This run uses the ASAP7 PDK with modified .lib files. The gates' delay, capacitance and power values were changed, so the results differ from those of the original ASAP7. The other PDK files (.lef, .gds, wire RC) are unchanged.

--- src/rtl/gpio_stream_pkg.sv ---
// Shared types for the GPIO pixel capture to UART streaming path.
package gpio_stream_pkg;

    typedef enum logic [1:0] {
        TAG_R   = 2'd0,
        TAG_G   = 2'd1,
        TAG_B   = 2'd2,
        TAG_EOI = 2'd3
    } tag_e;

    localparam logic [7:0] HDR_BASE = 8'hA0;

    typedef enum logic [1:0] {
        ST_IDLE,
        ST_HDR,
        ST_LANE,
        ST_STOP_GAP
    } state_e;

    typedef struct packed {
        tag_e        tag;
        logic [31:0] data;
    } entry_t;

    function automatic logic [7:0] header_byte(input tag_e t);
        return HDR_BASE | {6'b0, t};
    endfunction

endpackage

--- src/rtl/uart_tx_byte.sv ---
// 8N1 byte serialiser; done marks the final stop-bit cycle so bytes can chain.
module uart_tx_byte #(
    parameter int CLKS_PER_BIT = 434
) (
    input  logic       clk,
    input  logic       rst_n,
    input  logic       start,
    input  logic [7:0] byte_in,
    output logic       tx,
    output logic       done
);

    localparam int BW = (CLKS_PER_BIT > 1) ? $clog2(CLKS_PER_BIT) : 1;
    localparam logic [BW-1:0] BAUD_LAST = BW'(CLKS_PER_BIT - 1);

    logic [BW-1:0] baud_cnt;
    logic [3:0]    bit_cnt;
    logic [8:0]    shreg;
    logic          active;

    assign done = active && (bit_cnt == 4'd9) && (baud_cnt == BAUD_LAST);

    // Start bit goes out on load; each bit boundary shifts the next bit (stop bit is the fill).
    always_ff @(posedge clk or negedge rst_n) begin
        if (!rst_n) begin
            tx       <= 1'b1;
            active   <= 1'b0;
            bit_cnt  <= '0;
            baud_cnt <= '0;
            shreg    <= '1;
        end else if (start) begin
            tx       <= 1'b0;
            shreg    <= {1'b1, byte_in};
            active   <= 1'b1;
            bit_cnt  <= '0;
            baud_cnt <= '0;
        end else if (active) begin
            if (baud_cnt == BAUD_LAST) begin
                baud_cnt <= '0;
                if (bit_cnt == 4'd9) begin
                    active <= 1'b0;
                end else begin
                    bit_cnt <= bit_cnt + 4'd1;
                    tx      <= shreg[0];
                    shreg   <= {1'b1, shreg[8:1]};
                end
            end else begin
                baud_cnt <= baud_cnt + BW'(1);
            end
        end
    end

endmodule

--- src/rtl/gpio_uart_streamer.sv ---
// Captures GPIO pixel words and end-of-image events, queues them, and sends each as a UART frame.
module gpio_uart_streamer
    import gpio_stream_pkg::*;
#(
    parameter int FIFO_DEPTH   = 8,
    parameter int CLKS_PER_BIT = 434
) (
    input  logic                        clk,
    input  logic                        rst_n,
    input  logic [127:0]                gpio,
    input  logic                        gpio_en_r,
    input  logic                        gpio_en_g,
    input  logic                        gpio_en_b,
    input  logic                        gpio_en,
    output logic                        tx,
    output logic                        busy,
    output logic                        overflow,
    output logic [$clog2(FIFO_DEPTH):0] fifo_count
);

    localparam int PW = $clog2(FIFO_DEPTH);
    localparam logic [PW:0] DEPTH_C = (PW + 1)'(FIFO_DEPTH);

    entry_t          mem [FIFO_DEPTH];
    logic [PW-1:0]   wr_ptr;
    logic [PW-1:0]   rd_ptr;
    logic            gpio_en_q;
    state_e          state;
    entry_t          frame;
    entry_t          head;
    logic [1:0]      byte_cnt;

    logic            eoi_req;
    logic [2:0]      n_req;
    logic            push_req;
    logic            conflict;
    logic            full;
    logic            push_ok;
    logic            pop;
    entry_t          push_entry;
    logic [PW:0]     count_nxt;
    logic            uart_start;
    logic            uart_done;
    logic [7:0]      uart_byte;
    logic            gpio_unused;

    assign head        = mem[rd_ptr];
    assign gpio_unused = ^{gpio[127:104], gpio[95:72], gpio[63:40], gpio[31:8]};

    // Pick at most one push per cycle (R > G > B > EOI) and flag any request that loses or hits a full FIFO.
    always_comb begin
        eoi_req         = gpio_en & ~gpio_en_q;
        n_req           = 3'(gpio_en_r) + 3'(gpio_en_g) + 3'(gpio_en_b) + 3'(eoi_req);
        push_req        = (n_req != 3'd0);
        conflict        = (n_req > 3'd1);
        push_entry      = '0;
        push_entry.data = {gpio[103:96], gpio[71:64], gpio[39:32], gpio[7:0]};
        if (gpio_en_r) begin
            push_entry.tag = TAG_R;
        end else if (gpio_en_g) begin
            push_entry.tag = TAG_G;
        end else if (gpio_en_b) begin
            push_entry.tag = TAG_B;
        end else begin
            push_entry.tag  = TAG_EOI;
            push_entry.data = '0;
        end
        full      = (fifo_count == DEPTH_C);
        push_ok   = push_req & ~full;
        pop       = (state == ST_IDLE) && (fifo_count != '0);
        count_nxt = fifo_count + (PW + 1)'(push_ok) - (PW + 1)'(pop);
    end

    // Decide when the serialiser gets its next byte and which byte of the frame that is.
    always_comb begin
        uart_start = 1'b0;
        uart_byte  = header_byte(head.tag);
        case (state)
            ST_IDLE: begin
                uart_start = pop;
            end
            ST_HDR: begin
                uart_start = uart_done && (frame.tag != TAG_EOI);
                uart_byte  = frame.data[31:24];
            end
            ST_LANE: begin
                uart_start = uart_done && (byte_cnt != 2'd3);
                case (byte_cnt)
                    2'd0:    uart_byte = frame.data[23:16];
                    2'd1:    uart_byte = frame.data[15:8];
                    default: uart_byte = frame.data[7:0];
                endcase
            end
            default: begin
                uart_start = 1'b0;
            end
        endcase
    end

    // FIFO storage; stale contents are harmless because the pointers define what is valid.
    always_ff @(posedge clk) begin
        if (push_ok) begin
            mem[wr_ptr] <= push_entry;
        end
    end

    // FIFO pointers, occupancy, sticky overflow and the end-of-image edge register.
    always_ff @(posedge clk or negedge rst_n) begin
        if (!rst_n) begin
            wr_ptr     <= '0;
            rd_ptr     <= '0;
            fifo_count <= '0;
            overflow   <= 1'b0;
            gpio_en_q  <= 1'b0;
        end else begin
            gpio_en_q  <= gpio_en;
            fifo_count <= count_nxt;
            overflow   <= overflow | conflict | (push_req & full);
            if (push_ok) begin
                wr_ptr <= wr_ptr + PW'(1);
            end
            if (pop) begin
                rd_ptr <= rd_ptr + PW'(1);
            end
        end
    end

    // Frame sequencer: header, four lane bytes (colour only), one idle gap cycle; busy tracks the next state.
    always_ff @(posedge clk or negedge rst_n) begin
        if (!rst_n) begin
            state    <= ST_IDLE;
            frame    <= '0;
            byte_cnt <= '0;
            busy     <= 1'b0;
        end else begin
            busy <= (count_nxt != '0) || (state == ST_HDR) || (state == ST_LANE) || pop;
            case (state)
                ST_IDLE: begin
                    if (pop) begin
                        frame <= head;
                        state <= ST_HDR;
                    end
                end
                ST_HDR: begin
                    if (uart_done) begin
                        byte_cnt <= '0;
                        state    <= (frame.tag == TAG_EOI) ? ST_STOP_GAP : ST_LANE;
                    end
                end
                ST_LANE: begin
                    if (uart_done) begin
                        if (byte_cnt == 2'd3) begin
                            state <= ST_STOP_GAP;
                        end else begin
                            byte_cnt <= byte_cnt + 2'd1;
                        end
                    end
                end
                default: begin
                    state <= ST_IDLE;
                end
            endcase
        end
    end

    uart_tx_byte #(
        .CLKS_PER_BIT(CLKS_PER_BIT)
    ) u_tx (
        .clk     (clk),
        .rst_n   (rst_n),
        .start   (uart_start),
        .byte_in (uart_byte),
        .tx      (tx),
        .done    (uart_done)
    );

endmodule

--- config.mk ---
export PLATFORM = asap7
export DESIGN_NAME = gpio_uart_streamer
export DESIGN_NICKNAME = d
export VERILOG_FILES = /design/src/rtl/gpio_stream_pkg.sv /design/src/rtl/uart_tx_byte.sv /design/src/rtl/gpio_uart_streamer.sv
export SDC_FILE = /design/constraint.sdc
export NUM_CORES = 1
export LEC_CHECK = 0
export BC_NLDM_LIB_FILES = /design/modified/asap7sc7p5t_AO_RVT_FF_nldm_211120.lib /design/modified/asap7sc7p5t_INVBUF_RVT_FF_nldm_220122.lib /design/modified/asap7sc7p5t_OA_RVT_FF_nldm_211120.lib /design/modified/asap7sc7p5t_SIMPLE_RVT_FF_nldm_211120.lib /design/modified/asap7sc7p5t_SEQ_RVT_FF_nldm_220123.lib
export BUFFER_PORTS_ARGS = -buffer_cell BUFx2_ASAP7_75t_R
export CAP_MARGIN = 10
export CORE_MARGIN = 1.5
export CORE_UTILIZATION = 37
export CORNER = BC
export CTS_BUF_LIST = BUFx8_ASAP7_75t_R
export DETAILED_ROUTE_END_ITERATION = 6
export GPL_ROUTABILITY_DRIVEN = 0
export GPL_TIMING_DRIVEN = 0
export MAX_ROUTING_LAYER = M5
export SLEW_MARGIN = 40
export SYNTH_ARGS = -nofsm -noshare
export SYNTH_HDL_FRONTEND = slang
export SYNTH_SLANG_ARGS = --single-unit
--- constraint.sdc ---
# times in ps, capacitances in fF
create_clock -name clk -period 595 [get_ports clk]
set_input_delay 178.5 -clock clk [delete_from_list [all_inputs] [get_ports clk]]
set_output_delay 178.5 -clock clk [all_outputs]
set_load 1 [all_outputs]
--- asap7_excerpts/config.mk ---
# Some lines of asap7/config.mk
# The design's config.mk overrides what is set with ?=.
export DONT_USE_CELLS          = *x1p*_ASAP7* *xp*_ASAP7*
export DONT_USE_CELLS          += SDF* ICG*
export IO_PLACER_H             ?= M4
export IO_PLACER_V             ?= M5
export PLACE_DENSITY ?= 0.60
export MIN_ROUTING_LAYER       ?= M2
export MIN_CLK_ROUTING_LAYER   ?= M4
export MAX_ROUTING_LAYER       ?= M7
--- asap7_excerpts/tech.lef ---
# Some lines of asap7/lef/asap7_tech_1x_201209.lef
LAYER M1
  TYPE ROUTING ;
  DIRECTION VERTICAL ;
  PITCH 0.036 ;
  WIDTH 0.018 ;
END M1
LAYER M2
  TYPE ROUTING ;
  DIRECTION HORIZONTAL ;
  WIDTH 0.018 ;
  PITCH 0.045 0.036 ;
END M2
LAYER M3
  TYPE ROUTING ;
  DIRECTION VERTICAL ;
  PITCH 0.036 ;
  WIDTH 0.018 ;
END M3
LAYER M4
  TYPE ROUTING ;
  DIRECTION HORIZONTAL ;
  PITCH 0.048 ;
  WIDTH 0.024 ;
END M4
LAYER M5
  TYPE ROUTING ;
  DIRECTION VERTICAL ;
  PITCH 0.048 ;
  WIDTH 0.024 ;
END M5
LAYER M6
  TYPE ROUTING ;
  DIRECTION HORIZONTAL ;
  PITCH 0.064 ;
  WIDTH 0.032 ;
END M6
LAYER M7
  TYPE ROUTING ;
  DIRECTION VERTICAL ;
  PITCH 0.064 ;
  WIDTH 0.032 ;
  TYPE ROUTING ;
  DIRECTION VERTICAL ;
END M7
# Some lines of asap7/lef/asap7sc7p5t_28_R_1x_220121a.lef
SITE asap7sc7p5t
  CLASS CORE ;
  SIZE 0.054 BY 0.270 ;
END asap7sc7p5t
--- asap7_excerpts/setRC.tcl ---
# Some lines of asap7/setRC.tcl
# kohm/um and fF/um, for estimates until the routed wires are extracted.
set_layer_rc -layer M2 -resistance 4.62311E-02 -capacitance 1.84542E-01
set_layer_rc -layer M3 -resistance 3.63251E-02 -capacitance 1.53955E-01
set_layer_rc -layer M4 -resistance 2.03083E-02 -capacitance 1.89434E-01
set_layer_rc -layer M5 -resistance 1.93005E-02 -capacitance 1.71593E-01
set_layer_rc -layer M6 -resistance 1.18619E-02 -capacitance 1.76146E-01
set_layer_rc -layer M7 -resistance 1.25311E-02 -capacitance 1.47030E-01
set_wire_rc -signal -resistance 3.23151E-02 -capacitance 1.73323E-01
set_wire_rc -clock -resistance 5.13971E-02 -capacitance 1.44549E-01
--- asap7_excerpts/modified/cells.lib ---
/* modified .lib (not the original values) */
/* Excerpt of the modified library that the flow read. Cells: for some kinds of gate, the type with
   the most total area after synthesis of the first run. It also covers part of the worst setup path
   after layout of the first run. Some of that path's arcs have their delay table, with only the
   index points near the path's slews and loads. Of an arc's conditions, only those that set its
   delay on the path are kept. Further tables are examples, with their first few index points only.
   All files have the units and conditions of the first. Other cells, attributes and tables are
   omitted. */
/* /design/modified/asap7sc7p5t_AO_RVT_FF_nldm_211120.lib (modified) */
library (asap7sc7p5t_AO_RVT_FF_nldm_211120) {
  delay_model : table_lookup;
  capacitive_load_unit (1,ff);
  leakage_power_unit : "1pW";
  time_unit : "1ps";
  voltage_unit : "1V";
  nom_voltage : 0.77;
  lu_table_template (delay_template_7x7_x1) {
    variable_1 : input_net_transition;
    variable_2 : total_output_net_capacitance;
  }
  power_lut_template (power_template_7x7_x1) {
    variable_1 : input_transition_time;
    variable_2 : total_output_net_capacitance;
  }
  cell (AO21x1_ASAP7_75t_R) {
    area : 0.08748;
    leakage_power () {
      value : 47.5688;
    }
    pin (Y) {
      direction : output;
      function : "(A1 * A2) + (B)";
      timing () {
        related_pin : "A1";
        timing_sense : positive_unate;
        timing_type : combinational;
        cell_rise (delay_template_7x7_x1) {
          index_1 ("5, 10");
          index_2 ("0.72, 1.44");
          values ( \
            "15.2588, 18.0737", \
            "16.3453, 19.1648" \
          );
        }
      }
      internal_power () {
        related_pin : "B";
        when : "(!A1 * !A2)";
        rise_power (power_template_7x7_x1) {
          index_1 ("5, 10, 20");
          index_2 ("0.72, 1.44, 2.88");
          values ( \
            "0.0772291, 0.0808623, 0.0840131", \
            "0.0735208, 0.0765105, 0.0797717", \
            "0.0713496, 0.0740596, 0.0775037" \
          );
        }
      }
    }
    pin (A1) {
      direction : input;
      capacitance : 0.601408;
    }
    pin (A2) {
      direction : input;
      capacitance : 0.615148;
    }
    pin (B) {
      direction : input;
      capacitance : 0.615429;
    }
  }
}
/* /design/modified/asap7sc7p5t_INVBUF_RVT_FF_nldm_220122.lib (modified) */
library (asap7sc7p5t_INVBUF_RVT_FF_nldm_211120) {
  lu_table_template (delay_template_7x7_x1) {
    variable_1 : input_net_transition;
    variable_2 : total_output_net_capacitance;
  }
  cell (BUFx2_ASAP7_75t_R) {
    area : 0.0729;
    leakage_power () {
      value : 50.4476;
    }
    pin (Y) {
      direction : output;
      function : "A";
      timing () {
        related_pin : "A";
        timing_sense : positive_unate;
        timing_type : combinational;
        cell_rise (delay_template_7x7_x1) {
          index_1 ("5, 10, 20, 40");
          index_2 ("2.88, 5.76, 11.52, 23.04, 46.08");
          values ( \
            "18.6293, 23.6737, 33.2185, 51.982, 89.3648", \
            "20.5187, 25.5662, 35.1092, 53.8676, 91.2457", \
            "23.8622, 28.8969, 38.4386, 57.2103, 94.5837", \
            "28.5163, 33.5676, 43.2003, 61.9802, 99.3477" \
          );
        }
      }
    }
    pin (A) {
      direction : input;
      capacitance : 0.68668;
    }
  }
  cell (INVx1_ASAP7_75t_R) {
    area : 0.04374;
    leakage_power () {
      value : 18.2651;
    }
    pin (Y) {
      direction : output;
      function : "!A";
      timing () {
        related_pin : "A";
        timing_sense : negative_unate;
        timing_type : combinational;
        cell_fall (delay_template_7x7_x1) {
          index_1 ("5, 10, 20");
          index_2 ("0.72, 1.44");
          values ( \
            "6.8526, 9.31303", \
            "8.62923, 11.5876", \
            "10.8644, 14.8339" \
          );
        }
      }
    }
    pin (A) {
      direction : input;
      capacitance : 0.64953;
    }
  }
}
/* /design/modified/asap7sc7p5t_OA_RVT_FF_nldm_211120.lib (modified) */
library (asap7sc7p5t_OA_RVT_FF_nldm_211120) {
  lu_table_template (delay_template_7x7_x1) {
    variable_1 : input_net_transition;
    variable_2 : total_output_net_capacitance;
  }
  cell (OA211x2_ASAP7_75t_R) {
    area : 0.11664;
    leakage_power () {
      value : 40.6519;
    }
    pin (Y) {
      direction : output;
      function : "(A1 * B * C) + (A2 * B * C)";
      timing () {
        related_pin : "A1";
        timing_sense : positive_unate;
        timing_type : combinational;
        cell_rise (delay_template_7x7_x1) {
          index_1 ("5, 10, 20");
          index_2 ("1.44, 2.88, 5.76");
          values ( \
            "22.8436, 26.2473, 31.869", \
            "24.5189, 27.8096, 33.4583", \
            "27.7443, 31.1149, 36.7424" \
          );
        }
      }
    }
    pin (A1) {
      direction : input;
      capacitance : 0.508696;
    }
    pin (A2) {
      direction : input;
      capacitance : 0.536194;
    }
    pin (B) {
      direction : input;
      capacitance : 0.410796;
    }
    pin (C) {
      direction : input;
      capacitance : 0.420425;
    }
  }
}
/* /design/modified/asap7sc7p5t_SIMPLE_RVT_FF_nldm_211120.lib (modified) */
library (asap7sc7p5t_SIMPLE_RVT_FF_nldm_250407) {
  lu_table_template (delay_template_7x7) {
    variable_1 : input_net_transition;
    variable_2 : total_output_net_capacitance;
  }
  power_lut_template (power_template_7x7) {
    variable_1 : input_transition_time;
    variable_2 : total_output_net_capacitance;
  }
  cell (AND2x2_ASAP7_75t_R) {
    area : 0.08748;
    cell_leakage_power : 57.5754;
    leakage_power () {
      value : 57.5754;
    }
    pin (Y) {
      direction : output;
      function : "(A * B)";
    }
    pin (A) {
      direction : input;
      capacitance : 0.684288;
    }
    pin (B) {
      direction : input;
      capacitance : 0.698183;
    }
  }
  cell (AND4x1_ASAP7_75t_R) {
    area : 0.10206;
    pin (Y) {
      direction : output;
      function : "(A * B * C * D)";
      timing () {
        related_pin : "C";
        timing_sense : positive_unate;
        timing_type : combinational;
        cell_rise (delay_template_7x7) {
          index_1 ("20, 40, 80");
          index_2 ("2.88, 5.76");
          values ( \
            "49.4921, 62.8576", \
            "53.3065, 66.8563", \
            "59.0874, 72.7703" \
          );
        }
      }
    }
    pin (A) {
      direction : input;
      capacitance : 0.795684;
    }
    pin (B) {
      direction : input;
      capacitance : 0.742769;
    }
    pin (C) {
      direction : input;
      capacitance : 0.740654;
    }
    pin (D) {
      direction : input;
      capacitance : 0.762368;
    }
  }
  cell (FAx1_ASAP7_75t_R) {
    area : 0.20412;
    pin (CON) {
      direction : output;
      function : "(!A * !B) + (!A * !CI) + (!B * !CI)";
    }
    pin (SN) {
      direction : output;
      function : "(A * B * !CI) + (A * !B * CI) + (!A * B * CI) + (!A * !B * !CI)";
      timing () {
        related_pin : "CON";
        timing_sense : negative_unate;
        timing_type : combinational_fall;
        when : "(A * B * !CI)";
        cell_fall (delay_template_7x7) {
          index_1 ("40, 80");
          index_2 ("1.44, 2.88, 5.76");
          values ( \
            "34.0635, 46.2986, 65.6689", \
            "43.039, 59.4453, 85.1656" \
          );
        }
      }
    }
    pin (A) {
      direction : input;
      capacitance : 2.14544;
    }
    pin (B) {
      direction : input;
      capacitance : 2.35408;
    }
    pin (CI) {
      direction : input;
      capacitance : 1.73385;
    }
  }
  cell (MAJx2_ASAP7_75t_R) {
    area : 0.13122;
    cell_leakage_power : 83.4013;
    leakage_power () {
      value : 83.4013;
    }
    pin (Y) {
      direction : output;
      function : "(A * B) + (A * C) + (B * C)";
    }
    pin (A) {
      direction : input;
      capacitance : 0.693093;
    }
    pin (B) {
      direction : input;
      capacitance : 1.31323;
    }
    pin (C) {
      direction : input;
      capacitance : 1.13091;
    }
  }
  cell (NAND2x1_ASAP7_75t_R) {
    area : 0.08748;
    cell_leakage_power : 40.1625;
    leakage_power () {
      value : 40.1625;
    }
    pin (Y) {
      direction : output;
      function : "(!A) + (!B)";
      timing () {
        related_pin : "A";
        timing_sense : negative_unate;
        timing_type : combinational;
        cell_rise (delay_template_7x7) {
          index_1 ("5, 10");
          index_2 ("0.72, 1.44, 2.88");
          values ( \
            "8.91818, 11.2208, 15.6967", \
            "10.8031, 13.1194, 17.6258" \
          );
        }
      }
    }
    pin (A) {
      direction : input;
      capacitance : 1.14372;
    }
    pin (B) {
      direction : input;
      capacitance : 1.14538;
    }
  }
  cell (NOR2x1_ASAP7_75t_R) {
    area : 0.08748;
    cell_leakage_power : 33.9459;
    leakage_power () {
      value : 33.9459;
    }
    pin (Y) {
      direction : output;
      function : "(!A * !B)";
      timing () {
        related_pin : "A";
        timing_sense : negative_unate;
        timing_type : combinational;
        cell_fall (delay_template_7x7) {
          index_1 ("20, 40, 80");
          index_2 ("0.72, 1.44, 2.88");
          values ( \
            "20.8909, 25.3224, 32.7548", \
            "26.8915, 32.7233, 42.3824", \
            "35.0401, 42.5322, 55.2848" \
          );
        }
      }
      internal_power () {
        related_pin : "B";
        rise_power (power_template_7x7) {
          index_1 ("5, 10");
          index_2 ("0.72, 1.44");
          values ( \
            "0.291388, 0.298123", \
            "0.283901, 0.289486" \
          );
        }
      }
    }
    pin (A) {
      direction : input;
      capacitance : 1.19838;
    }
    pin (B) {
      direction : input;
      capacitance : 1.21461;
    }
  }
  cell (OR2x2_ASAP7_75t_R) {
    area : 0.08748;
    pin (Y) {
      direction : output;
      function : "(A) + (B)";
      timing () {
        related_pin : "A";
        timing_sense : positive_unate;
        timing_type : combinational;
        cell_rise (delay_template_7x7) {
          index_1 ("40, 80");
          index_2 ("1.44, 2.88, 5.76");
          values ( \
            "23.9702, 26.4617, 30.835", \
            "29.8872, 32.5112, 36.9362" \
          );
        }
      }
    }
    pin (A) {
      direction : input;
      capacitance : 0.539672;
    }
    pin (B) {
      direction : input;
      capacitance : 0.537719;
    }
  }
  cell (OR3x1_ASAP7_75t_R) {
    area : 0.08748;
    cell_leakage_power : 36.4034;
    leakage_power () {
      value : 36.4034;
    }
    pin (Y) {
      direction : output;
      function : "(A) + (B) + (C)";
    }
    pin (A) {
      direction : input;
      capacitance : 0.614473;
    }
    pin (B) {
      direction : input;
      capacitance : 0.576396;
    }
    pin (C) {
      direction : input;
      capacitance : 0.607492;
    }
  }
  cell (TIEHIx1_ASAP7_75t_R) {
    area : 0.04374;
    cell_leakage_power : 0.345938;
    leakage_power () {
      value : 0.345938;
    }
    pin (H) {
      direction : output;
      function : "1";
    }
  }
  cell (XNOR2x2_ASAP7_75t_R) {
    area : 0.16038;
    cell_leakage_power : 60.2024;
    leakage_power () {
      value : 60.2024;
    }
    pin (Y) {
      direction : output;
      function : "(A * B) + (!A * !B)";
      timing () {
        related_pin : "A";
        timing_sense : non_unate;
        timing_type : combinational;
        cell_rise (delay_template_7x7) {
          index_1 ("5, 10, 20");
          index_2 ("1.44, 2.88");
          values ( \
            "25.2971, 28.0633", \
            "26.7067, 29.4795", \
            "29.1737, 31.943" \
          );
        }
      }
    }
    pin (A) {
      direction : input;
      capacitance : 1.30951;
    }
    pin (B) {
      direction : input;
      capacitance : 1.22735;
    }
  }
}
/* /design/modified/asap7sc7p5t_SEQ_RVT_FF_nldm_220123.lib (modified) */
library (asap7sc7p5t_SEQ_RVT_FF_nldm_220123) {
  lu_table_template (delay_template_7x7) {
    variable_1 : input_net_transition;
    variable_2 : total_output_net_capacitance;
  }
  power_lut_template (passive_power_template_7x1) {
    variable_1 : input_transition_time;
  }
  cell (DFFASRHQNx1_ASAP7_75t_R) {
    area : 0.37908;
    pin (QN) {
      direction : output;
      function : "IQN";
      timing () {
        related_pin : "CLK";
        timing_sense : non_unate;
        timing_type : rising_edge;
        cell_rise (delay_template_7x7) {
          index_1 ("5, 10, 20");
          index_2 ("2.88, 5.76, 11.52");
          values ( \
            "74.0886, 89.5734, 115.914", \
            "76.5334, 92.015, 118.415", \
            "80.8658, 96.3522, 122.742" \
          );
        }
      }
    }
    pin (CLK) {
      direction : input;
      capacitance : 0.608814;
    }
    pin (D) {
      direction : input;
      capacitance : 0.754349;
    }
    pin (RESETN) {
      direction : input;
      capacitance : 0.97152;
    }
    pin (SETN) {
      direction : input;
      capacitance : 1.409;
    }
    ff (IQN,IQNN) {
      clear : "!SETN";
      clocked_on : "CLK";
      next_state : "!D";
      preset : "!RESETN";
    }
  }
  cell (DFFHQNx1_ASAP7_75t_R) {
    area : 0.2916;
    leakage_power () {
      value : 66.3071;
    }
    pin (QN) {
      direction : output;
      function : "IQN";
    }
    pin (CLK) {
      direction : input;
      capacitance : 0.631632;
      internal_power () {
        when : "(!D * !QN)";
        fall_power (passive_power_template_7x1) {
          index_1 ("5, 10");
          values ( \
            "0.481759, 0.47787" \
          );
        }
      }
    }
    pin (D) {
      direction : input;
      capacitance : 0.751833;
    }
    ff (IQN,IQNN) {
      clocked_on : "CLK";
      next_state : "!D";
    }
  }
}
(results with the modified .lib)
### Word level (Yosys, flattened, before mapping)

Memory sizes are Yosys's and may differ from the RTL's.
Index checks and enable logic that the tools add are counted.

| operators by class | value |
|---|---|
| equality and inequality tests | 16 |
| $lt $le $gt $ge | 1 |
| reductions and logical operators | 20 |
| bitwise logic cells | 7 |
| add/subtract/negate cells | 10 |
| multiplexer cells | 40 |

Operator list:

| operator | count |
|---|---|
| 2-to-1 mux 32 bit | 3 |
| 2-to-1 mux 9 bit | 7 |
| case mux 8 bit (2 select lines) | 2 |
| 2-to-1 mux 2 bit | 9 |
| 2-to-1 mux 4 bit | 4 |
| 2-to-1 mux 1 bit | 12 |
| != test 2 bit, second input constant | 6 |
| adder 9 x 1 -> 9 bit, second input constant | 1 |
| equality test 9 bit, second input constant | 1 |
| equality test 4 bit, second input constant | 2 |
| AND reduction 4 bit | 2 |
| nonzero test 4 bit | 2 |
| adder 3 x 1 -> 3 bit, second input constant | 2 |
| equality test 2 bit, second input constant | 3 |
| case mux 2 bit (3 select lines) | 1 |
| nonzero test 2 bit | 3 |
| logical AND 1 bit | 5 |
| adder 4 x 1 -> 4 bit | 1 |
| adder 4 x 1 -> 4 bit, second input constant | 1 |
| equality test 2 x 1 -> 1 bit, second input constant | 2 |
| logical NOT 2 bit | 2 |
| != test 2 x 1 -> 1 bit, second input constant | 2 |
| case mux 2 bit (2 select lines) | 1 |
| subtractor 4 x 1 -> 4 bit | 1 |
| 13 further kinds | 19 |

| word-level totals | value |
|---|---|
| bits in writable memories | 272 |
| memories kept | 1 |
| register bits | 75 |
| input bits | 134 |
| word-level logic and storage cells | 110 |
| output and inout bits | 7 |

Memory list:

| name | depth | width | read ports | clocked after memory_dff | wr ports | line | source |
|---|---|---|---|---|---|---|---|
| mem | 8 | 34 | 1 | 0 | 1 | gpio_uart_streamer.sv:24 | `entry_t mem [FIFO_DEPTH];` |

### Depth between registers and ports, before layout

Gate-level depths: netlist of the first run.

| logic depth | value |
|---|---|
| word-level depth | 11 |
| depth in mapped cells | 11 |
| mapped depth without buffers | 9 |

### Modules after synthesis

A second synthesis of the first run with hierarchy kept.

| unflattened totals | value |
|---|---|
| cell total of the unflattened synthesis | 1,871 |
| area total of the unflattened synthesis | 244.113 um2 |

Modules (own cells, without submodules):

| module | times used | area each (um2) | cells each |
|---|---|---|---|
| gpio_uart_streamer | 1 | 224.838 | 1,740 |
| uart_tx_byte | 1 | 19.275 | 131 |

### Worst setup path after synthesis of the first run

No wires, ideal clock.

| path | value |
|---|---|
| path kind | in2reg |
| from | input gpio_en_r |
| to | register busy |
| slack | 118.7 ps |
| data required time | 585.0 ps |
| arrival time | 466.2 ps |
| stages | 8 |
| path through | NOR3x1 AOI22x1 NOR2x1 FAx1 INVx1 AND3x1 INVx1 OR4x1 |

| on the way | value |
|---|---|
| word-level cells in the longest chain between the ends | 11 |

Ends and longest elaborated chain:

| element | line | source |
|---|---|---|
| from (decl) | gpio_uart_streamer.sv:11 | `input logic gpio_en_r,` |
| adder 1 x 1 -> 2 bit | gpio_uart_streamer.sv:53 | `n_req = 3'(gpio_en_r) + 3'(gpio_en_g) + 3'(gpio_en_b) + 3'(eoi_req);` |
| adder 2 x 1 -> 3 bit | gpio_uart_streamer.sv:53 |  |
| adder 3 x 1 -> 3 bit | gpio_uart_streamer.sv:53 |  |
| nonzero test 3 bit | gpio_uart_streamer.sv:54 | `push_req = (n_req != 3'd0);` |
| AND 1 bit | gpio_uart_streamer.sv:69 | `push_ok = push_req & ~full;` |
| adder 4 x 1 -> 4 bit | gpio_uart_streamer.sv:71 | `count_nxt = fifo_count + (PW + 1)'(push_ok) - (PW + 1)'(pop);` |
| subtractor 4 x 1 -> 4 bit | gpio_uart_streamer.sv:71 |  |
| named net count_nxt[1] | gpio_uart_streamer.sv:41 | `logic [PW:0] count_nxt;` |
| nonzero test 4 bit | gpio_uart_streamer.sv:136 | `busy <= (count_nxt != '0) \|\| (state == ST_HDR) \|\| (state == ST_LANE) \|\| pop;` |
| logical OR 1 bit (3 in series) | gpio_uart_streamer.sv:136 |  |
| to (signal assigned) | gpio_uart_streamer.sv:136 |  |
| to (decl) | gpio_uart_streamer.sv:16 | `output logic busy,` |

The timed path passes the listed nets, and every way through them passes these cells.
A chain may end at the register's enable or synchronous reset.

### Final worst setup path of the first run

| path | value |
|---|---|
| from | register fifo_count[2] |
| to | register busy |

| on the way | value |
|---|---|
| word-level cells in the longest chain between the ends | 9 |
| elaborated cells between the ends (all ways) | 11 |
| classes of those cells | 2 x add/sub; 1 x eq/ne; 2 x bitwise; 6 x reduce/logical |

Ends and longest elaborated chain:

| element | line | source |
|---|---|---|
| from (decl) | gpio_uart_streamer.sv:18 | `output logic [$clog2(FIFO_DEPTH):0] fifo_count` |
| from (signal assigned) | gpio_uart_streamer.sv:117 | `fifo_count <= count_nxt;` |
| equality test 4 bit | gpio_uart_streamer.sv:68 | `full = (fifo_count == DEPTH_C);` |
| inverter 1 bit | gpio_uart_streamer.sv:69 |  |
| AND 1 bit | gpio_uart_streamer.sv:69 |  |
| adder 4 x 1 -> 4 bit | gpio_uart_streamer.sv:71 |  |
| subtractor 4 x 1 -> 4 bit (*) | gpio_uart_streamer.sv:71 |  |
| named net count_nxt[1] | gpio_uart_streamer.sv:41 |  |
| nonzero test 4 bit (*) | gpio_uart_streamer.sv:136 |  |
| logical OR 1 bit (*) (3 in series) | gpio_uart_streamer.sv:136 |  |

Mark *: on every way through the listed nets, which the timed path passes. The rest lies on a longest branch.

### The excerpt's cells in the synthesized netlist of the first run

Cells by type:

| cell | count | area (um2) |
|---|---|---|
| DFFHQNx1 | 272 | 79.315 |
| DFFASRHQNx1 | 74 | 28.052 |
| NOR2x1 | 286 | 25.019 |
| AO21x1 | 264 | 23.095 |
| OA211x2 | 150 | 17.496 |
| NAND2x1 | 165 | 14.434 |
| INVx1 | 179 | 7.829 |
| OR3x1 | 78 | 6.823 |
| BUFx2 | 83 | 6.051 |
| AND2x2 | 47 | 4.112 |
| XNOR2x2 | 13 | 2.085 |
| OR2x2 | 6 | 0.525 |
| MAJx2 | 2 | 0.262 |
| AND4x1 | 2 | 0.204 |
| FAx1 | 1 | 0.204 |
| TIEHIx1 | 1 | 0.044 |
| types not in the excerpt (25) | 205 | 23.386 |
| total | 1,828 | 238.937 |

### Worst setup path after layout of the first run, arc by arc

Extracted parasitics: loads include the wires, and delays are computed at the effective capacitance, not at the whole load.

| launch | value |
|---|---|
| path kind | reg2reg |
| launch clock arrival | 84.4 ps |

Arcs:

| cell | timing arc | edge in and out | input wire delay (ps) | input transition (ps) | output load (fF) | arc delay (ps) | arrival at the output (ps) |
|---|---|---|---|---|---|---|---|
| DFFASRHQNx1 | CLK->QN | rise->rise | 0.0 | 15.5 | 5.08 | 90.4 | 174.8 |
| AND4x1 | C->Y | rise->rise | 0.5 | 66.2 | 3.17 | 58.3 | 233.5 |
| OR2x2 | A->Y | rise->rise | 0.3 | 41.3 | 0.74 | 22.9 | 256.8 |
| BUFx2 | A->Y | rise->rise | 0.1 | 7.1 | 5.24 | 23.3 | 280.1 |
| BUFx2 | A->Y | rise->rise | 0.4 | 23.6 | 11.85 | 36.9 | 317.5 |
| NOR2x1 | A->Y | rise->fall | 0.7 | 51.2 | 2.51 | 43.2 | 361.4 |
| FAx1 | B->CON | fall->rise | 0.2 | 58.5 | 1.37 | 62.1 | 423.7 |
| FAx1 | CON->SN | rise->fall | 0.0 | 77.1 | 1.54 | 43.5 | 467.2 |
| INVx1 | A->Y | fall->rise | 0.1 | 69.4 | 0.85 | 22.4 | 489.7 |
| AND3x1 | A->Y | rise->rise | 0.0 | 27.0 | 0.77 | 33.7 | 523.4 |
| INVx1 | A->Y | rise->fall | 0.1 | 15.2 | 0.76 | 10.0 | 533.4 |
| OR4x1 | D->Y | fall->fall | 0.1 | 11.3 | 0.94 | 28.4 | 561.9 |

| end of the path | value |
|---|---|
| arrival time | 562.0 ps |
| data required time | 675.0 ps |
| slack | 113.0 ps |

(results with the modified .lib)
==> results.sh, run 1 <==
export IMPL_h_tree_depth=2
export IMPL_cts_post_setup_buffers_inserted=0
export IMPL_timing_setup_tns_ps=0
export IMPL_criticalPathCategory="reg -> reg"
export IMPL_worst_endpoint_arrival_ps=562
export IMPL_antenna_fix_cells=0
export IMPL_fmax_mhz=2075
export IMPL_critical_path_end_type="flip-flop"
export IMPL_io_pins=141
export IMPL_pin_count_of_the_biggest_net_entering_global_routing=30
export IMPL_wl_um=5713
export IMPL_die_area_um2=807.2
export IMPL_dr_total_vias=16340
export IMPL_vertical_die_dimension_um=28.41
export IMPL_initial_utilization=0.3749
export IMPL_clkLatencyLatePin_ps=87
export IMPL_max_slew_margin_vs_limit=0.6620
export IMPL_cts_made_buffers=41
export IMPL_holdWs_ps=62.58
export IMPL_min_period_over_period=0.8101
export IMPL_drc_violations_left=0
export IMPL_area_growth_pct=9.855
export IMPL_slew_violations=0
export IMPL_buffer_ports_inserted=44
export IMPL_total_chip_power_w=0.003091
export IMPL_gr_total_overflow=0
export IMPL_worst_r2r_setup_slack_ps=113
export IMPL_worst_ir_drop_vdd_mv=3.580
export IMPL_cts_hold_buffers_added=0
export IMPL_cts_repair_resized=0
export IMPL_ctsLongestPathBuffers=3
export IMPL_ys_async_sr_fraction=0.2139
export IMPL_post_synth_num_cell_types=41
export IMPL_via_per_inst=7.245
export IMPL_synth_seq_area_share=0.4494
export IMPL_detailed_place_hpwl_um=4107
export IMPL_power_leakage_nw=83.22
export IMPL_hold_crit_path_type="reg -> reg"
export IMPL_synth_main_ff_cell="DFFHQNx1_ASAP7_75t_R"
export IMPL_core_um2=637.3
export IMPL_worst_endpoint_required_ps=675
export IMPL_grt_first_pass_wirelength_um=8495
export IMPL_post_synthesis_instance_area_um2=238.9
export IMPL_rsz0062_at_grt="false"
export IMPL_finalHoldViolations=0
export IMPL_detail_route_first_pass_iterations=4
export IMPL_postSynthRegisterBits=346
export IMPL_grt_total_usage=0.1103
export IMPL_tritoncts="built"
export IMPL_dr_wl_cell_um=2.532
export IMPL_worstPathMaxFanout=10
export IMPL_clock_sinks=346
export IMPL_core_rowCount=93
export IMPL_clk_pin_slew_ps=16
export IMPL_drt_iter0_markers=336
export IMPL_synth_yosys_warnings=1
export IMPL_critPathLaunchType="flip-flop"
export IMPL_worst_slew_pin_slew_ps=108.2
export IMPL_first_global_vias=14890
export IMPL_run_status="complete, no violations"
export IMPL_detail_route_antenna_nets=0
export IMPL_fin_skew_ps=7.343
export IMPL_avgSynthCellArea_um2=0.1307
export IMPL_final_period_minus_worst_setup_slack_ps=482.0
export IMPL_layout_drive_gt1_share=0.2457
export IMPL_clockRootBuffer="BUFx8_ASAP7_75t_R"
export IMPL_cap_viol_max_count=0
export IMPL_gate_count_post_synth=1828
export IMPL_finalNetCount=2125
export IMPL_die_width_um=28.41
export IMPL_cellPowerDensity_nw_per_um2=11780
export IMPL_finalSetupViolCount=0
-- worst max-delay path: stages, from the launching register on --
cell	delay, ps
DFFASRHQNx1_ASAP7_75t_R	90
AND4x1_ASAP7_75t_R	58
OR2x2_ASAP7_75t_R	23
BUFx2_ASAP7_75t_R	23
BUFx2_ASAP7_75t_R	37
NOR2x1_ASAP7_75t_R	43
FAx1_ASAP7_75t_R	106
INVx1_ASAP7_75t_R	22
AND3x1_ASAP7_75t_R	34
INVx1_ASAP7_75t_R	10
OR4x1_ASAP7_75t_R	28
-- through the flow --
step	area, um^2	setup WS (ps)	utilization	std cells
after floorplan	242.1	118.7	-	1901
after global placement	252.1	49.26	0.3956	2178
after detailed placement	252.8	47.36	0.3967	2180
after CTS	262.5	109.7	0.4119	2256
after global routing	262.5	97.11	0.4119	2256
final	262.5	113.0	0.4119	2256
-- report_power, final --
part | switching [W] | internal, W
Combinational | 0.000743 | 0.000465
Sequential | 0.000310 | 0.00101
Clock | 0.000378 | 0.000183
-- state kept, by name, indices dropped and copies added, names as in the netlist --
| register | count |
|---|---|
| fifo_count | 4 |
| gpio_en_q | 1 |
| frame | 34 |
| state | 2 |
| overflow | 1 |
| u_tx.baud_cnt | 9 |
| u_tx.bit_cnt | 4 |
| u_tx.active | 1 |
| u_tx.shreg | 8 |
| wr_ptr | 3 |
| byte_cnt | 2 |
| rd_ptr | 3 |
| busy | 1 |
| u_tx.tx | 1 |
| mem | 272 |
-- cell usage in the layout (no fill, tap or decap), drive strengths merged --
master,netlist,final
XNOR2,13,13
AOI211,2,2
AO21,284,284
OR3,79,79
OR5,1,1
NAND3,1,1
MAJ,2,2
AND4,6,6
TIEHI,1,74
OA22,1,1
DFFHQN,272,272
NOR3,1,1
AOI22,1,1
OAI22,3,3
OA211,150,150
OA21,8,8
AND2,47,47
DFFASRHQN,74,74
AND3,11,11
FA,1,1
BUF,131,219
OA33,1,1
NAND2,165,165
CKINVDC,0,2
AO22,2,2
XOR2,2,2
OR2,6,6
INV,180,212
OAI21,16,16
OR4,10,10
AOI21,68,68
NOR2,289,289
-- cells in the mapped netlist (2+ instances only) --
cell,count,area [um^2]
XOR2x2_ASAP7_75t_R,2,0.3208
OAI21x1_ASAP7_75t_R,16,1.866
OR2x2_ASAP7_75t_R,6,0.5249
NOR2x2_ASAP7_75t_R,3,0.4374
BUFx3_ASAP7_75t_R,30,2.624
AND3x1_ASAP7_75t_R,8,0.6998
OA21x2_ASAP7_75t_R,8,0.8165
BUFx6f_ASAP7_75t_R,12,1.750
OR3x1_ASAP7_75t_R,78,6.823
OA211x2_ASAP7_75t_R,150,17.50
AOI21x1_ASAP7_75t_R,68,7.932
MAJx2_ASAP7_75t_R,2,0.2624
DFFHQNx1_ASAP7_75t_R,272,79.32
INVx1_ASAP7_75t_R,179,7.829
OAI22x1_ASAP7_75t_R,3,0.4374
BUFx4f_ASAP7_75t_R,6,0.6998
AO21x2_ASAP7_75t_R,20,2.041
DFFASRHQNx1_ASAP7_75t_R,74,28.05
AOI211x1_ASAP7_75t_R,2,0.3499
NAND2x1_ASAP7_75t_R,165,14.43
OR4x1_ASAP7_75t_R,10,1.021
AND2x2_ASAP7_75t_R,47,4.112
AND3x4_ASAP7_75t_R,3,0.6124
BUFx2_ASAP7_75t_R,83,6.051
AND4x1_ASAP7_75t_R,2,0.2041
XNOR2x2_ASAP7_75t_R,13,2.085
NOR2x1_ASAP7_75t_R,286,25.02
AND4x2_ASAP7_75t_R,4,0.4666
AO21x1_ASAP7_75t_R,264,23.09
-- logic make-up after synthesis --
| family | count (synthesis) | synth area share |
|---|---|---|
| AOI/OAI and AO/OA | 536 | 0.2291 |
| buffers and inverters | 311 | 0.07957 |
| adders and majority gates | 3 | 0.001953 |
| xor gates and xnor gates | 15 | 0.01007 |
| other | 1 | 0.0001831 |
| DFF | 346 | 0.4494 |
| and+or+nand+nor | 616 | 0.2297 |
-- layout make-up --
class	count	area, um^2
sequential	346	107.4
tie	74	3.237
clock inverter	34	2.333
tap	233	6.794
multi-input combinational	1170	112.5
inverter	180	7.888
timing repair buffer	46	3.878
fill	3194	374.8
buffer	131	11.12
clock buffer	42	7.348
-- layer usage --
metal | wire (um) | vias to the layer above | global-route usage
M1 | - | 6278 | -
M2 | 2350 | 9213 | 0.2025
M3 | 2789 | 743 | 0.1756
M4 | 423 | 110 | 0.01540
M5 | 149 | 0 | 0.01744
M6 | 0 | 0 | -
M7 | 0 | - | -
-- path summary, 6_finish.rpt --
check	depth (start not counted)	from	endpoint
max in group asynchronous	3	rst_n	u_tx.shreg[1]$_DFFE_PN1P_
setup reg to reg	10	fifo_count[2]$_DFF_PN0_	busy$_DFF_PN0_
min in group asynchronous	1	rst_n	u_tx.baud_cnt[4]$_DFFE_PN0P_
setup / recovery	10	fifo_count[2]$_DFF_PN0_	busy$_DFF_PN0_
hold reg to reg	1	frame[9]$_DFFE_PN0P_	frame[9]$_DFFE_PN0P_
hold / removal	1	frame[9]$_DFFE_PN0P_	frame[9]$_DFFE_PN0P_
Power figures use the tool's default switching activity.
==> run 2, diff against run 1 <==
--- a/config.mk
+++ b/config.mk
@@ -5,6 +5,7 @@
 export SDC_FILE = /design/constraint.sdc
 export NUM_CORES = 1
 export LEC_CHECK = 0
+export ABC_AREA = 1
 export BC_NLDM_LIB_FILES = /design/modified/asap7sc7p5t_AO_RVT_FF_nldm_211120.lib /design/modified/asap7sc7p5t_INVBUF_RVT_FF_nldm_220122.lib /design/modified/asap7sc7p5t_OA_RVT_FF_nldm_211120.lib /design/modified/asap7sc7p5t_SIMPLE_RVT_FF_nldm_211120.lib /design/modified/asap7sc7p5t_SEQ_RVT_FF_nldm_220123.lib
 export BUFFER_PORTS_ARGS = -buffer_cell BUFx2_ASAP7_75t_R
 export CAP_MARGIN = 10
==> constraint.sdc (replaced) <==
# times in ps, capacitances in fF
create_clock -name clk -period 402 [get_ports clk]
set_input_delay 120.6 -clock clk [delete_from_list [all_inputs] [get_ports clk]]
set_output_delay 120.6 -clock clk [all_outputs]
set_load 1 [all_outputs]
(results with the modified .lib)
==> run 2 against run 1 <==
Against the previous run:
- die area fell by 1.0%
- clock power up 45%
- utilization about the same
- setup slack lost 97 ps
- largest cell class unchanged
==> results.sh, run 2 <==
export IMPL_synth_cells_most_frequent="NAND2x1_ASAP7_75t_R (336), OA21x2_ASAP7_75t_R (302), DFFHQNx1_ASAP7_75t_R (272)"
export IMPL_fmax_mhz=2591
export IMPL_finalSetupViolCount=0
export IMPL_most_frequently_used_cell_type_in_the_post_synthesis_netlist="NAND2x1_ASAP7_75t_R"
export IMPL_synth_largest_area_cell="DFFHQNx1_ASAP7_75t_R"
export IMPL_postLayoutSetupSlackWorst_ps=16.07
export IMPL_global_route_peak_usage_layer="M2"
export IMPL_tritoncts="built"
export IMPL_most_common_library_cell_in_the_layout_ignoring_fill_and_taps="NAND2x1_ASAP7_75t_R"
export IMPL_register_containing_the_most_flip_flops_in_the_final_layout="mem"
export IMPL_first_global_vias=14560
export IMPL_worst_ir_drop_vdd_mv=4.807
export IMPL_h_tree_depth=2
export IMPL_fin_skew_ps=7.857
export IMPL_detailed_place_hpwl_um=4281
export IMPL_postSynthRegisterBits=346
export IMPL_cells_taking_the_most_area_after_synthesis="DFFHQNx1_ASAP7_75t_R (34%), OA21x2_ASAP7_75t_R (13%), NAND2x1_ASAP7_75t_R (12%)"
export IMPL_layout_drive_gt1_share=0.3488
export IMPL_post_synthesis_instance_area_um2=236.2
export IMPL_via_per_inst=7.640
export IMPL_final_area_um2=260.6
export IMPL_worstPathMaxFanout=10
export IMPL_area_growth_pct=10.34
export IMPL_finalNetCount=2026
export IMPL_gr_total_overflow=0
export IMPL_detail_route_first_pass_iterations=4
export IMPL_most_common_layout_cells="NAND2x1_ASAP7_75t_R (336), OA21x2_ASAP7_75t_R (302), DFFHQNx1_ASAP7_75t_R (272)"
export IMPL_global_route_usage_m3=0.1902
export IMPL_slew_violations=0
export IMPL_pre_cts_slack_ps=-107.1
export IMPL_global_route_usage_m2=0.2196
export IMPL_clkLatencyLatePin_ps=87
export IMPL_critPathLaunchType="flip-flop"
export IMPL_io_pins=141
export IMPL_avgSynthCellArea_um2=0.1378
export IMPL_cts_made_buffers=40
export IMPL_worst_endpoint_required_ps=461
export IMPL_criticalPathCategory="reg -> reg"
export IMPL_detail_route_antenna_nets=0
export IMPL_synth_largest_type_area_fraction=0.3358
export IMPL_finalHoldViolations=0
export IMPL_final_period_minus_worst_setup_slack_ps=385.9
export IMPL_core_um2=633.2
export IMPL_holdWs_ps=29.10
export IMPL_wl_um=6220
export IMPL_critical_path_end_type="flip-flop"
export IMPL_buffer_ports_inserted=44
export IMPL_ys_async_sr_fraction=0.2139
export IMPL_post_synth_num_cell_types=36
export IMPL_use_m4=0.01999
export IMPL_min_period_over_period=0.9600
export IMPL_vertical_die_dimension_um=28.27
export IMPL_max_slew_margin_vs_limit=0.7219
export IMPL_gate_count_post_synth=1714
export IMPL_clockRootBuffer="BUFx8_ASAP7_75t_R"
export IMPL_drt_iter0_markers=290
export IMPL_drc_violations_left=0
export IMPL_pin_count_of_the_biggest_net_entering_global_routing=27
export IMPL_worst_slew_pin_slew_ps=88.98
export IMPL_biggestRegsByFlops="mem x272, frame x34, u_tx.baud_cnt x9"
export IMPL_antenna_fix_cells=0
export IMPL_cap_viol_max_count=0
export IMPL_run_status="complete, no violations"
export IMPL_power_leakage_nw=78.08
export IMPL_dr_total_vias=16460
export IMPL_dpl_cell_area_um2=250.5
export IMPL_dr_wl_cell_um=2.888
export IMPL_synth_main_ff_cell="DFFHQNx1_ASAP7_75t_R"
export IMPL_largest_reg_flops=272
export IMPL_hold_crit_path_type="in -> async"
export IMPL_synth_yosys_warnings=1
export IMPL_clk_pin_slew_ps=16
export IMPL_ctsLongestPathBuffers=3
export IMPL_cellPowerDensity_nw_per_um2=17890
export IMPL_core_rowCount=93
export IMPL_initial_utilization=0.3731
export IMPL_clock_sinks=346
export IMPL_grt_total_usage=0.1195
export IMPL_die_area_um2=799.0
export IMPL_grt_first_pass_wirelength_um=8956
export IMPL_die_width_um=28.27
export IMPL_synth_seq_area_share=0.4545
export IMPL_worst_endpoint_arrival_ps=445
-- run 2: critical path, stage by stage, from the launching register on --
cell	delay (ps)
DFFASRHQNx1_ASAP7_75t_R	64
BUFx2_ASAP7_75t_R	36
INVx2_ASAP7_75t_R	35
NAND2x1_ASAP7_75t_R	37
INVx1_ASAP7_75t_R	56
BUFx2_ASAP7_75t_R	53
AOI221x1_ASAP7_75t_R	23
AO21x1_ASAP7_75t_R	32
OAI22x1_ASAP7_75t_R	14
-- run 2: layout make-up --
class / count / area, um^2
buffer: 120 / 10.44
clock buffer: 40 / 6.998
clock inverter: 32 / 1.779
fill: 3142 / 372.6
inverter: 135 / 6.080
multi-input combinational: 1112 / 112.4
sequential: 346 / 107.4
tap: 233 / 6.794
tie: 74 / 3.237
timing repair buffer: 62 / 5.570
-- run 2: final timing paths --
check                                 startpoint                   endpoint  slack, ps  cells after the start
min in group clk                         gpio_en        gpio_en_q$_DFF_PN0_         30                      1
min reg2reg                  u_tx.tx$_DFFE_PN1P_        u_tx.tx$_DFFE_PN1P_         60                      1
min                                        rst_n      frame[15]$_DFFE_PN0P_         29                      1
max in group asynchronous                  rst_n  u_tx.shreg[4]$_DFFE_PN1P_        262                      3
max reg2reg                rd_ptr[0]$_DFFE_PN0P_      frame[29]$_DFFE_PN0P_         16                      8
max                        rd_ptr[0]$_DFFE_PN0P_      frame[29]$_DFFE_PN0P_         16                      8
-- run 2: stage by stage --
step	setup TNS [ps]	power [W]	util	instances
after CTS	-0.06417	0.004640	0.4101	2143
after global placement	-12388	0.003804	0.3939	2064
final	0	0.004662	0.4116	2154
after global routing	-1.383	0.004835	0.4116	2154
after detailed placement	-13589	0.003826	0.3955	2067
after floorplan	-23.25	0.003527	-	1787
-- run 2: cells by family after synthesis --
kind of cell,count (synthesis),share of synthesized area
other cells,1,0.0001852
xor+xnor,13,0.008826
fa+ha+maj,2,0.001420
buf+inv,255,0.06956
flops,346,0.4545
compound gates,643,0.2943
simple gates,454,0.1712
-- run 2: layer usage --
metal  vias up  routed length, um
M1        6019                  -
M2        9409               2520
M3         927               3039
M4         101                533
M5           0                126
M6           0                  0
M7           -                  0
-- run 2: report_power, final --
| group | total (W) | internal [W] | switching, W | leakage (nW) |
|---|---|---|---|---|
| clock | 0.000816 | 0.000258 | 0.000558 | 4.06 |
| sequential | 0.00195 | 0.00152 | 0.000427 | 21.2 |
| combinational | 0.00190 | 0.000775 | 0.00112 | 52.8 |
-- run 2: what timing repair did --
item,CTS,global route
gates cloned,0,0
setup buffers,4,11
hold buffers,0,0
resized for setup,5,1
setup endpoints to repair,7,2
pin swaps,2,5
==> run 3, diff against run 2 <==
--- a/config.mk
+++ b/config.mk
@@ -16,7 +16,6 @@
 export DETAILED_ROUTE_END_ITERATION = 6
 export GPL_ROUTABILITY_DRIVEN = 0
 export GPL_TIMING_DRIVEN = 0
-export MAX_ROUTING_LAYER = M5
 export SLEW_MARGIN = 40
 export SYNTH_ARGS = -nofsm -noshare
 export SYNTH_HDL_FRONTEND = slang
(results with the modified .lib)
==> run 3 against run 2 <==
Against the previous run:
- cell area did not move
- clock power barely moved
- power barely moved
- via count rose by 0.11%
- hold slack got worse by 0.87 ps
- wire length fell by 0.19%
- die area did not move
- fmax rose by 0.43%
- setup slack improved by 1.6 ps
- combinational power barely moved
- non-clock buffer count did not move
- critical path type unchanged
==> results.sh, run 3 (same netlist as run 2, synthesis figures left out) <==
export IMPL_global_route_peak_usage_layer="M2"
export IMPL_final_fill_count=3142
export IMPL_max_slew_margin_vs_limit=0.7231
export IMPL_detailed_place_hpwl_um=4281
export IMPL_worst_r2r_path_depth=11
export IMPL_start_of_the_worst_register_to_register_path="fifo_count[0]$_DFF_PN0_"
export IMPL_postLayoutSetupSlackWorst_ps=17.71
export IMPL_drt_iter0_markers=327
export IMPL_area_growth_pct=10.34
export IMPL_worst_ir_drop_vdd_mv=4.784
export IMPL_die_area_um2=799.0
export IMPL_finalHoldViolations=0
export IMPL_detail_route_first_pass_iterations=3
export IMPL_cp_slowest_cell="FAx1_ASAP7_75t_R"
export IMPL_initial_utilization=0.3731
export IMPL_fin_skew_ps=8.132
export IMPL_critPathLaunchType="flip-flop"
export IMPL_total_chip_power_w=0.004660
export IMPL_grt_first_pass_wirelength_um=8964
export IMPL_dr_total_vias=16470
export IMPL_fmax_mhz=2602
export IMPL_crit_reg2reg_capture="busy$_DFF_PN0_"
export IMPL_critical_path_end_type="flip-flop"
export IMPL_clock_sinks=346
export IMPL_largest_reg_flops=272
export IMPL_clockRootBuffer="BUFx8_ASAP7_75t_R"
export IMPL_finalSetupViolCount=0
export IMPL_vertical_die_dimension_um=28.27
export IMPL_worstPathBufferInverterCount=2
export IMPL_power_leakage_nw=78.08
export IMPL_ctsLongestPathBuffers=3
export IMPL_core_um2=633.2
export IMPL_cts_hold_buffers_added=0
export IMPL_first_global_vias=14570
export IMPL_slew_violations=0
export IMPL_die_width_um=28.27
export IMPL_criticalPathCategory="reg -> reg"
export IMPL_holdWs_ps=28.23
export IMPL_most_common_layout_cells="NAND2x1_ASAP7_75t_R (336), OA21x2_ASAP7_75t_R (302), DFFHQNx1_ASAP7_75t_R (272)"
export IMPL_hold_crit_path_type="in -> async"
export IMPL_critical_path_top_delay_family="simple AND/OR/NAND/NOR gates"
export IMPL_worst_endpoint_required_ps=465
export IMPL_drc_violations_left=0
export IMPL_wl_um=6208
export IMPL_io_pins=141
export IMPL_worst_endpoint_arrival_ps=447
export IMPL_buffer_ports_inserted=44
export IMPL_worst_r2r_setup_slack_ps=18
export IMPL_pin_count_of_the_biggest_net_entering_global_routing=27
export IMPL_global_route_usage_m2=0.2191
export IMPL_layout_drive_gt1_share=0.3488
export IMPL_finalNetCount=2026
export IMPL_dpl_cell_area_um2=250.5
export IMPL_most_common_library_cell_in_the_layout_ignoring_fill_and_taps="NAND2x1_ASAP7_75t_R"
export IMPL_clk_pin_slew_ps=19
export IMPL_h_tree_depth=2
export IMPL_biggestRegsByFlops="mem x272, frame x34, u_tx.baud_cnt x9"
export IMPL_global_route_usage_m3=0.1903
export IMPL_cellPowerDensity_nw_per_um2=17880
export IMPL_cap_viol_max_count=0
export IMPL_pre_cts_slack_ps=-107.0
export IMPL_clkLatencyLatePin_ps=87
export IMPL_timing_setup_tns_ps=0
export IMPL_grt_total_usage=0.09179
export IMPL_dr_wl_cell_um=2.882
export IMPL_worst_slew_pin_slew_ps=88.60
export IMPL_core_rowCount=93
export IMPL_cts_made_buffers=40
export IMPL_final_period_minus_worst_setup_slack_ps=384.3
export IMPL_critical_path_cell_chain="INVx2 -> BUFx3 -> OR4x1 -> OAI21x1 -> OR2x2 -> NAND2x1 -> NAND2x1 -> FAx1 -> OR5x1 -> AOI21x1 -> NAND2x1"
export IMPL_antenna_fix_cells=0
export IMPL_register_containing_the_most_flip_flops_in_the_final_layout="mem"
export IMPL_critPathMostFrequentCell="NAND2x1_ASAP7_75t_R"
export IMPL_tritoncts="built"
export IMPL_detail_route_antenna_nets=0
export IMPL_via_per_inst=7.648
export IMPL_run_status="complete, no violations"
export IMPL_worstPathMaxFanout=4
export IMPL_use_m4=0.02057
export IMPL_final_area_um2=260.6
export IMPL_gr_total_overflow=0
export IMPL_critPathMaxStageDelay_ps=87
export IMPL_min_period_over_period=0.9559
==> run 3: cell counts in the layout (fill, tap and decap cells not counted) <==
Identical to the previous run, type by type.
==> run 3: what timing repair did <==
item / 4_1_cts / 5_1_grt
gates resized for setup: 5 / 1
endpoints found under the setup margin: 7 / 2
pin swaps: 2 / 5
setup buffers: 4 / 11
==> run 3: worst max path at each step <==
| stage | cells past startpoint | startpoint | end |
|---|---|---|---|
| floorplan | 10 | gpio_en_g | busy$_DFF_PN0_ |
| global placement | 11 | gpio_en_r | busy$_DFF_PN0_ |
| detailed placement | 11 | gpio_en_r | busy$_DFF_PN0_ |
| CTS | 11 | fifo_count[3]$_DFF_PN0_ | busy$_DFF_PN0_ |
| global route | 11 | fifo_count[0]$_DFF_PN0_ | busy$_DFF_PN0_ |
| finish | 11 | fifo_count[0]$_DFF_PN0_ | busy$_DFF_PN0_ |
==> run 3: worst reg2reg max path, delay by kind of cell, from the launching register on <==
family	cells	stage delay [ps]
flops	1	73
simple gates	6	132
compound gates	2	28
buf+inv	2	42
fa+ha+maj	1	88
==> run 3: final cells by class <==
class	instances	area, um^2	area share
clock inverter	32	1.779	0.006824
inverter	135	6.080	0.02333
multi-input combinational	1112	112.4	0.4312
clock buffer	40	6.998	0.02685
buffer	120	10.44	0.04005
timing repair buffer	62	5.570	0.02137
tie	74	3.237	0.01242
tap	233	6.794	0.02607
sequential	346	107.4	0.4119
==> run 3: layer usage <==
layer	wire length [um]	vias to the layer above
M7	0	-
M6	0	0
M5	126	0
M4	550	97
M3	3041	969
M2	2490	9389
M1	-	6019
==> run 3: through the flow <==
| stage | util | std cells |
|---|---|---|
| 2_1_floorplan | - | 1787 |
| 3_3_place_gp | 0.3939 | 2064 |
| 3_5_place_dp | 0.3955 | 2067 |
| 4_1_cts | 0.4101 | 2143 |
| 5_1_grt | 0.4116 | 2154 |
| 6_report | 0.4116 | 2154 |
==> run 3: power breakdown <==
group	internal (W)	switching [W]
sequential	0.00152	0.000427
combinational	0.000775	0.00112
clock	0.000258	0.000559
total	0.00255	0.00211
